`src/rtl/regfile_write_scheduler.sv`:
```
// Write-port scheduler for the 32 x 64-bit register file: post-reset zero sweep, then WB/debug arbitration.
// Optional macro WSCHED_CLEAR_EN enables the CLEAR sweep FSM; without it the block starts directly in RUN.
module regfile_write_scheduler #(
  parameter int DATA_W       = 64,
  parameter int ADDR_W       = 5,
  parameter int NREGS        = 32,
  parameter int STARVE_LIMIT = 4
) (
  input  logic              clk,
  input  logic              reset,
  input  logic              wb_valid,
  input  logic [ADDR_W-1:0] wb_rd,
  input  logic [DATA_W-1:0] wb_data,
  output logic              wb_ready,
  input  logic              dbg_req,
  input  logic [ADDR_W-1:0] dbg_rd,
  input  logic [DATA_W-1:0] dbg_data,
  output logic              dbg_gnt,
  output logic              rf_we,
  output logic [ADDR_W-1:0] rf_rd,
  output logic [DATA_W-1:0] rf_wdata,
  output logic              init_busy
);

  localparam int SW = 4;

  if (STARVE_LIMIT < 1 || STARVE_LIMIT > 15 || NREGS < 1 || NREGS > (1 << ADDR_W)) begin : g_bad_cfg
    $error("regfile_write_scheduler: illegal STARVE_LIMIT or NREGS");
  end

  logic              run;
  logic              clearing;
  logic              preempt;
  logic              wb_acc;
  logic [SW-1:0]     starve_q, starve_d;
  logic              rf_we_d;
  logic [ADDR_W-1:0] rf_rd_d;
  logic [DATA_W-1:0] rf_wdata_d;

`ifdef WSCHED_CLEAR_EN
  typedef enum logic {CLEAR, RUN} state_e;

  state_e            state_q, state_d;
  logic [ADDR_W-1:0] clr_q, clr_d;

  always_ff @(posedge clk or posedge reset) begin
    if (reset) begin
      state_q <= CLEAR;
      clr_q   <= '0;
    end else begin
      state_q <= state_d;
      clr_q   <= clr_d;
    end
  end

  always_comb begin
    state_d = state_q;
    clr_d   = clr_q;
    if (state_q == CLEAR) begin
      clr_d = clr_q + 1'b1;
      if (clr_q == ADDR_W'(NREGS - 1)) state_d = RUN;
    end
  end

  always_comb begin
    init_busy = (state_q == CLEAR);
    clearing  = (state_q == CLEAR);
    run       = (state_q == RUN);
  end
`else
  // No sweep: grants are live as soon as reset is released.
  always_comb begin
    init_busy = 1'b0;
    clearing  = 1'b0;
    run       = !reset;
  end
`endif

  always_comb begin
    preempt  = dbg_req && (starve_q == SW'(STARVE_LIMIT));
    dbg_gnt  = run && dbg_req && (!wb_valid || preempt);
    wb_ready = run && !preempt;
    wb_acc   = wb_valid && wb_ready;
  end

  // Grants are mutually exclusive, so at most one source feeds the write port per cycle.
  always_comb begin
    rf_we_d    = 1'b0;
    rf_rd_d    = rf_rd;
    rf_wdata_d = rf_wdata;
    if (clearing) begin
      rf_we_d    = 1'b1;
`ifdef WSCHED_CLEAR_EN
      rf_rd_d    = clr_q;
`endif
      rf_wdata_d = '0;
    end else if (dbg_gnt) begin
      rf_we_d    = (dbg_rd != '0);
      rf_rd_d    = dbg_rd;
      rf_wdata_d = dbg_data;
    end else if (wb_acc) begin
      rf_we_d    = (wb_rd != '0);
      rf_rd_d    = wb_rd;
      rf_wdata_d = wb_data;
    end
  end

  always_comb begin
    starve_d = '0;
    if (dbg_req && !dbg_gnt) begin
      starve_d = (starve_q == SW'(STARVE_LIMIT)) ? starve_q : starve_q + 1'b1;
    end
  end

  always_ff @(posedge clk or posedge reset) begin
    if (reset) begin
      starve_q <= '0;
      rf_we    <= 1'b0;
      rf_rd    <= '0;
      rf_wdata <= '0;
    end else begin
      starve_q <= starve_d;
      rf_we    <= rf_we_d;
      rf_rd    <= rf_rd_d;
      rf_wdata <= rf_wdata_d;
    end
  end

endmodule
```
`config.mk`:
```
export PLATFORM = ihp-sg13g2
export DESIGN_NAME = regfile_write_scheduler
export DESIGN_NICKNAME = d
export VERILOG_FILES = /design/src/rtl/regfile_write_scheduler.sv
export SDC_FILE = /design/constraint.sdc
export NUM_CORES = 1
export LEC_CHECK = 0
export ABC_AREA = 1
export BUFFER_PORTS_ARGS = -buffer_cell sg13g2_buf_4
export CAP_MARGIN = 40
export CORE_UTILIZATION = 35
export CTS_CLUSTER_DIAMETER = 30
export DETAILED_ROUTE_END_ITERATION = 8
export SYNTH_ARGS = -nofsm -noshare
export SYNTH_HDL_FRONTEND = slang
export SYNTH_SLANG_ARGS = --single-unit
```
`constraint.sdc`:
```
create_clock -name clk -period 4.7 [get_ports clk]
set_clock_uncertainty 0.1 [all_clocks]
set_input_delay 0.94 -clock clk [delete_from_list [all_inputs] [get_ports clk]]
set_output_delay 0.94 -clock clk [all_outputs]
set_load 0.1 [all_outputs]
```
## Word level (Yosys, flattened, before mapping)

Index checks and enable logic that the tools add are counted.

- Flip-flop bits (word level): 74
- Bits of input ports: 142
- Logic and storage cells: 29

- Add/sub/neg operators: 1
- Equality and inequality tests: 2
- Muxes and demuxes: 8
- Reductions and logical operators: 14

Operator list:

| cell | number |
|---|---|
| 2-to-1 mux 64 bit | 2 |
| 2-to-1 mux 5 bit | 2 |
| nonzero test 5 bit | 2 |
| 2-to-1 mux 4 bit | 2 |
| logical AND 1 bit | 6 |
| adder 4 x 1 -> 4 bit (second input constant) | 1 |
| == test 4 x 3 -> 1 bit (second input constant) | 1 |
| zero test 1 bit | 4 |
| 2-to-1 mux 1 bit | 2 |
| != test 2 bit (second input constant) | 1 |
| nonzero test 2 bit | 1 |
| logical OR 1 bit | 1 |

## Logic depth before layout (Yosys ltp)

Gate-level depths: netlist of run 1.

- Word-level depth: 7
- Depth in mapped cells: 11
- Gate-level depth less buffers: 9

## Worst setup path before layout of run 1

No wires, ideal clock.

- Kind: input-to-reg
- From: input port reset
- To: register rf_wdata[0]
- Library setup time: 119 ps
- Arrival time: 2671 ps
- Required time: 4481 ps
- Path slack: 1810 ps
- Cell stages on the path: 8
- Path through: inv_1 -> o21ai_1 -> buf_4 -> inv_4 -> buf_4 -> buf_4 -> nand3_1 -> nand2_1

- Longest elaborated chain between the ends: 4

RTL lines:

| element | RTL line | RTL |
|---|---|---|
| start: declaration | 10 | `input logic reset,` |
| zero test 1 bit (no line) * | n/a |  |
| logical AND 1 bit, on equally long branches | 81, 82 |  |
| logical AND 1 bit, on equally long branches | 81, 83 |  |
| 2-to-1 mux 64 bit or nonzero test 2 bit (tied branches) | n/a |  |
| end signal: assignment | 125 | `rf_wdata <= rf_wdata_d;` |
| end: declaration | 21 | `output logic [DATA_W-1:0] rf_wdata,` |

Every way passes the cells marked *; elsewhere a longest branch is shown, timed or not.
A chain may end at the register's enable or synchronous reset.

## Final worst setup path of run 1

- From: input port dbg_req
- To: output port dbg_gnt

- Longest elaborated chain between the ends: 3

RTL lines:

| element | RTL line | RTL |
|---|---|---|
| start: declaration | 15 | `input logic dbg_req,` |
| logical AND 1 bit | 80 | `preempt = dbg_req && (starve_q == SW'(STARVE_LIMIT));` |
| logical OR 1 bit | 81 | `dbg_gnt = run && dbg_req && (!wb_valid \|\| preempt);` |
| logical AND 1 bit * | 81 |  |
| end: declaration | 18 | `output logic dbg_gnt,` |

Marks and branches as above.

==> results of run 1 <==
[cells by family after synthesis]
family | after synthesis | synth area share
other cells | 1 | 0.000879
xor+xnor | 1 | 0.00176
buf+inv | 117 | 0.140
simple gates | 366 | 0.415
flops | 74 | 0.439
compound gates | 3 | 0.00330
[cell type report]
type | instances | area, um2
Clock buffer | 17 | 749
Clock inverter | 6 | 32.7
Timing Repair Buffer | 278 | 3560
Multi-Input combinational cell | 370 | 3470
Sequential cell | 74 | 3630
Inverter | 77 | 428
Tie cell | 1 | 7.26
Fill cell | 1340 | 11300
[sequential cells by signal, indices dropped and copies added, names as in the netlist]
signal,flops
rf_wdata,64
starve_q,4
rf_rd,5
rf_we,1
[where the power goes]
group / switching [W] / internal (W)
clock network: 0.000209 / 0.000512
registers: 0.0000319 / 0.000943
logic: 0.000394 / 0.000194
total: 0.000636 / 0.00165
[per-stage QoR]
step	setup WS [ns]	power [W]
2_1_floorplan	1.81	0.00138
3_3_place_gp	2.15	0.00157
3_5_place_dp	2.14	0.00158
4_1_cts	2.14	0.00231
5_1_grt	2.09	0.00236
6_report	2.14	0.00229
[metal layers]
layer   track usage  vias up  routed length, um
Metal5            0        -                  0
Metal3        0.126       28               9280
Metal4     0.000251        0                217
Metal2        0.200     1876              11300
Metal1            -     2323                  -
[critical path, stage by stage]
cell and delay (ns):
buf_4 0.08, inv_1 0.04, nor2_1 0.11, nand2_2 0.13, inv_2 0.05, buf_4 0.17
[synthesized netlist by cell type]
library cell / instances / share of area
nand2_1: 143 / 0.13
dfrbpq_1: 74 / 0.44
o21ai_1: 2 / 0.0022
buf_2: 12 / 0.013
buf_8: 5 / 0.014
buf_16: 8 / 0.044
buf_4: 4 / 0.0070
nor2_2: 2 / 0.0026
nand2b_2: 66 / 0.12
inv_4: 1 / 0.0013
xnor2_1: 1 / 0.0018
nand3_1: 139 / 0.15
buf_1: 11 / 0.0097
inv_1: 74 / 0.049
nor2_1: 4 / 0.0035
a21oi_1: 1 / 0.0011
nand4_1: 1 / 0.0013
tielo: 1 / 0.00088
nor3_1: 5 / 0.0055
inv_2: 2 / 0.0018
nand2_2: 6 / 0.0079
[worst paths after layout]
path / startpoint / to / slack, ns / cells after the start
setup / recovery: dbg_req / dbg_gnt / 2.14 / 6
hold / removal: rf_wdata[25] / rf_wdata[25] / 0.19 / 2
setup reg to reg: starve_q[0] / rf_wdata[44] / 2.98 / 10
hold reg to reg: rf_wdata[25] / rf_wdata[25] / 0.19 / 2
max in group asynchronous: reset / rf_wdata[22] / 2.88 / 5
min in group asynchronous: reset / rf_wdata[50] / 0.90 / 2
==> metrics.md, run 1 <==
| Metric | Value |
|---|---|
| Cells after Synth | `562` |
| Initial antenna violation count | `0` |
| Core footprint | `23200 um2` |
| Violated checks | `fanout limit` |
| WS Path Type | `in2out` |
| Die height | `189 um` |
| Post-synthesis register bit count | `74` |
| Number of H-tree levels | `4` |
| Global route overflow | `0` |
| TNS Setup | `0 ns` |
| Final worst-path cycle share | `0.545` |
| Setup Viol. Count Final | `0` |
| Pin count of the biggest net entering global routing | `17` |
| Max-cap violations | `0` |
| Pwr dens | `192 nW/um2` |
| Nets@finish | `961` |
| Placed cells | `800` |
| Post-synth cell types | `21` |
| Fmax | `0.390 GHz` |
| Routed vias/inst | `5.14` |
| Chip width | `189 um` |
| CTS tree | `done` |
| Cell area after synthesis | `8260 um2` |
| Setup crit end kind | `primary output` |
| Post-cts sizing count | `0` |
| CTS Buf Count | `17` |
| DR WL/cell | `25.2 um` |
| Worst hold path type | `reg2reg` |
| HPWL after detailed placement | `17800 um` |
| Tap cells | `0` |
| Drt pass-1 iters | `4` |
| Tmin final | `2.56 ns` |
| Run status | `finished, violations left` |
| Row count | `40` |
| Design area | `11900 um2` |
| Residual DRC | `0` |
| Yosys warnings | `1` |
| IO Pins | `215` |
| Seq/Total Area, Yosys | `0.439` |
| Peak VDD IR | `12300 uV` |
| Max Transition Viols Final | `0` |
| Commonest non-fill, non-tap cells in the layout | `213 x buf_4, 143 x nand2_1, 139 x nand3_1` |
| Area growth syn-to-layout | `43.8%` |
| Post-Syn Nets | `704` |
| Antenna-violating nets left | `0` |
| Clk pin slew, worst setup/hold paths | `0.03 ns` |
| Worst EP required | `3.66 ns` |
| Share of cells above drive strength 1 | `0.373` |
| Hold WS | `0.193 ns` |
| Post-DP Area | `11100 um2` |
| Post CTS Setup Buffer Count | `0` |
| Slew margin rel. | `0.809` |
| Antenna Cells | `0` |
| WL final | `20800 um` |
| Final hold violation count | `0` |
| Iter 0 DRT Violations | `181` |
| Crit path max fanout | `6` |
| Placer congestion estimate | `0.592` |
| GRT Total Usage | `0.0793` |
| Startpoint types | `input port` |
| DR vias | `4227` |
| Post-Layout Cell Count | `823` |
| Vias in the first global route | `4750` |
| Worst skew pair latency | `0.29 ns` |
| Worst-margin pin slew | `0.479 ns` |
| Port buffer count | `213` |
| CTS hold repair buffers | `0` |
| Die area | `35600 um2` |
| Final Core Density | `0.513` |
| First-pass GRT wire length | `32400 um` |
| Initial core utilization | `0.357` |
| CP arrival | `1.52 ns` |
| Commonest non-fill, non-tap cell in the layout | `buf_4` |
| Clk sinks | `74` |
| Leak | `802 nW` |
| Root buf cell | `buf_8` |
| Max-fanout violation count | `1` |
| RSZ-0062 raised after global routing | `no` |
| Maximum buffer depth of the clock tree | `2` |
| Syn_area_per_cell | `14.7 um2` |
No activity file was read; power rests on OpenSTA's default activity.
==> run 2: changes to the inputs <==
==> constraint.sdc (replaced) <==
create_clock -name clk -period 2.2 [get_ports clk]
set_clock_uncertainty 0.1 [all_clocks]
set_input_delay 0.44 -clock clk [delete_from_list [all_inputs] [get_ports clk]]
set_output_delay 0.44 -clock clk [all_outputs]
set_load 0.1 [all_outputs]
==> metrics.md, run 2 (same netlist as run 1, synthesis figures left out) <==
| Metric | Value |
|---|---|
| IO Pins | `215 (unchanged)` |
| Die area | `35600 um2 (unchanged)` |
| Worst hold path stage count | `1 (-1)` |
| Max reg flops | `64 (unchanged)` |
| CTS tree | `done` |
| Nets@finish | `963 (+0.21%)` |
| Initial core utilization | `0.357 (unchanged)` |
| Area growth syn-to-layout | `44.1%` |
| Global route overflow | `0 (unchanged)` |
| Largest stage delay, worst path | `0.20 ns (+0.03 ns)` |
| Vias in the first global route | `4813 (+1.3%)` |
| Startpoint types | `flip-flop` |
| Run status | `finished, violations left` |
| TNS Setup | `0 ns (unchanged)` |
| Tap cells | `0 (unchanged)` |
| RSZ-0062 raised after global routing | `no` |
| Maximum buffer depth of the clock tree | `2 (unchanged)` |
| Final Core Density | `0.514 (+0.000941)` |
| Residual DRC | `0 (unchanged)` |
| Violated checks | `fanout limit` |
| CP Depth | `10 (+4)` |
| Die height | `189 um (unchanged)` |
| Number of H-tree levels | `4 (unchanged)` |
| Port buffer count | `213 (unchanged)` |
| WP buf/inv | `4 (unchanged)` |
| Worst hold path type | `reg2reg` |
| Slew margin rel. | `0.899 (+0.0901)` |
| Leak | `808 nW (+0.70%)` |
| Post CTS Setup Buffer Count | `0 (unchanged)` |
| Drt pass-1 iters | `4 (unchanged)` |
| Worst setup margin | `0.621 ns (-1.52 ns)` |
| Worst-margin pin slew | `0.253 ns (-0.226 ns)` |
| Fmax | `0.633 GHz` |
| GRT Total Usage | `0.0792 (-0.000137)` |
| Total power | `0.00489 W (+110%)` |
| Initial antenna violation count | `0 (unchanged)` |
| DR WL/cell | `25.1 um (-0.49%)` |
| Max-fanout violation count | `1 (unchanged)` |
| CTS Buf Count | `17 (unchanged)` |
| Worst EP required | `2.27 ns (-1.39 ns)` |
| Antenna-violating nets left | `0 (unchanged)` |
| Tmin final | `1.58 ns` |
| Pin count of the biggest net entering global routing | `17 (unchanged)` |
| Design area | `11900 um2 (+0.18%)` |
| Core footprint | `23200 um2 (unchanged)` |
| CP arrival | `1.65 ns (+0.13 ns)` |
| Max-cap violations | `0 (unchanged)` |
| Chip width | `189 um (unchanged)` |
| Antenna Cells | `0 (unchanged)` |
| Worst reg2reg path depth | `10 (unchanged)` |
| Iter 0 DRT Violations | `175 (-3.3%)` |
| HPWL after detailed placement | `17700 um (-0.48%)` |
| WL final | `20700 um (-0.25%)` |
| Commonest non-fill, non-tap cell in the layout | `buf_4` |
| Post-DP Area | `11100 um2 (+0.20%)` |
| Pwr dens | `411 nW/um2 (+110%)` |
| Critical path's top delay family | `buffers and inverters` |
| Critical path cell sequence | `nor2_2 -> nand2_2 -> nand2_2 -> buf_1 -> buf_1 -> buf_1 -> buf_1 -> nand3_1 -> nand3_1 -> nand2_1` |
| Final hold violation count | `0 (unchanged)` |
| DR vias | `4266 (+0.92%)` |
| Most common cell on crit path | `buf_1` |
| Placer congestion estimate | `0.565 (-4.6%)` |
| Largest Register | `rf_wdata` |
| First-pass GRT wire length | `32400 um (-0.13%)` |
| Worst skew pair latency | `0.28 ns (about the same)` |
| Final worst-path cycle share | `0.718` |
| Critical-path top delay cell | `buf_1` |
| Commonest non-fill, non-tap cells in the layout | `213 x buf_4, 143 x nand2_1, 139 x nand3_1` |
| Largest regs | `rf_wdata (64), rf_rd (5), starve_q (4)` |
| DP Worst Slack | `0.444 ns (-1.70 ns)` |
| Root buf cell | `buf_8` |
| CTS hold repair buffers | `0 (unchanged)` |
| Clk sinks | `74 (unchanged)` |
| Setup crit end kind | `flip-flop` |
| WS Path Type | `reg2reg` |
| Max Transition Viols Final | `0 (unchanged)` |
| Peak VDD IR | `16800 uV (+36%)` |
| Clk pin slew, worst setup/hold paths | `0.03 ns (about the same)` |
| Share of cells above drive strength 1 | `0.377 (+0.00394)` |
| Post-cts sizing count | `0 (unchanged)` |
| Setup Viol. Count Final | `0 (unchanged)` |
| Row count | `40 (unchanged)` |
| Crit path max fanout | `8 (+2)` |
| Routed vias/inst | `5.17 (+0.68%)` |
==> run 2: cell types whose count changed in the layout (fill, tap and decap cells not counted) <==
cell	before	now
inv_2	2	3
buf_1	65	64
buf_2	0	3
inv_1	80	79
==> run 2: power by group <==
group | switching, W | internal, W | total (W)
registers | 0.0000652 | 0.00202 | 0.00208
logic | 0.000844 | 0.000416 | 0.00126
clock network | 0.000456 | 0.00109 | 0.00155
==> run 2: cell type report <==
cell class	instances	area (um2)
Timing Repair Buffer	280	3580
Inverter	77	430
Clock inverter	6	32.7
Tie cell	1	7.26
Clock buffer	17	749
Sequential cell	74	3630
Fill cell	1322	11300
Multi-Input combinational cell	370	3470
==> run 2: through the flow <==
step / cells / hold slack (ns)
2_1_floorplan: 562 / 0.161
3_5_place_dp: 802 / 0.181
4_1_cts: 825 / 0.190
5_1_grt: 825 / 0.210
3_3_place_gp: 802 / 0.176
6_report: 825 / 0.187
==> run 2: routing by layer <==
layer | GRT usage | vias up | routed length, um
Metal1 | - | 2326 | -
Metal2 | 0.194 | 1904 | 11100
Metal3 | 0.129 | 36 | 9460
Metal4 | 0 | 0 | 176
Metal5 | 0 | - | 0
==> run 2: worst paths after layout <==
path / from / slack, ns / to
worst min register to register: starve_q[0] / 0.19 / starve_q[0]
worst min-delay path: starve_q[0] / 0.19 / starve_q[0]
max in group asynchronous: reset / 0.83 / rf_wdata[9]
worst max register to register: starve_q[0] / 0.62 / rf_wdata[17]
worst max-delay path: starve_q[0] / 0.62 / rf_wdata[17]
min in group asynchronous: reset / 0.48 / rf_wdata[61]
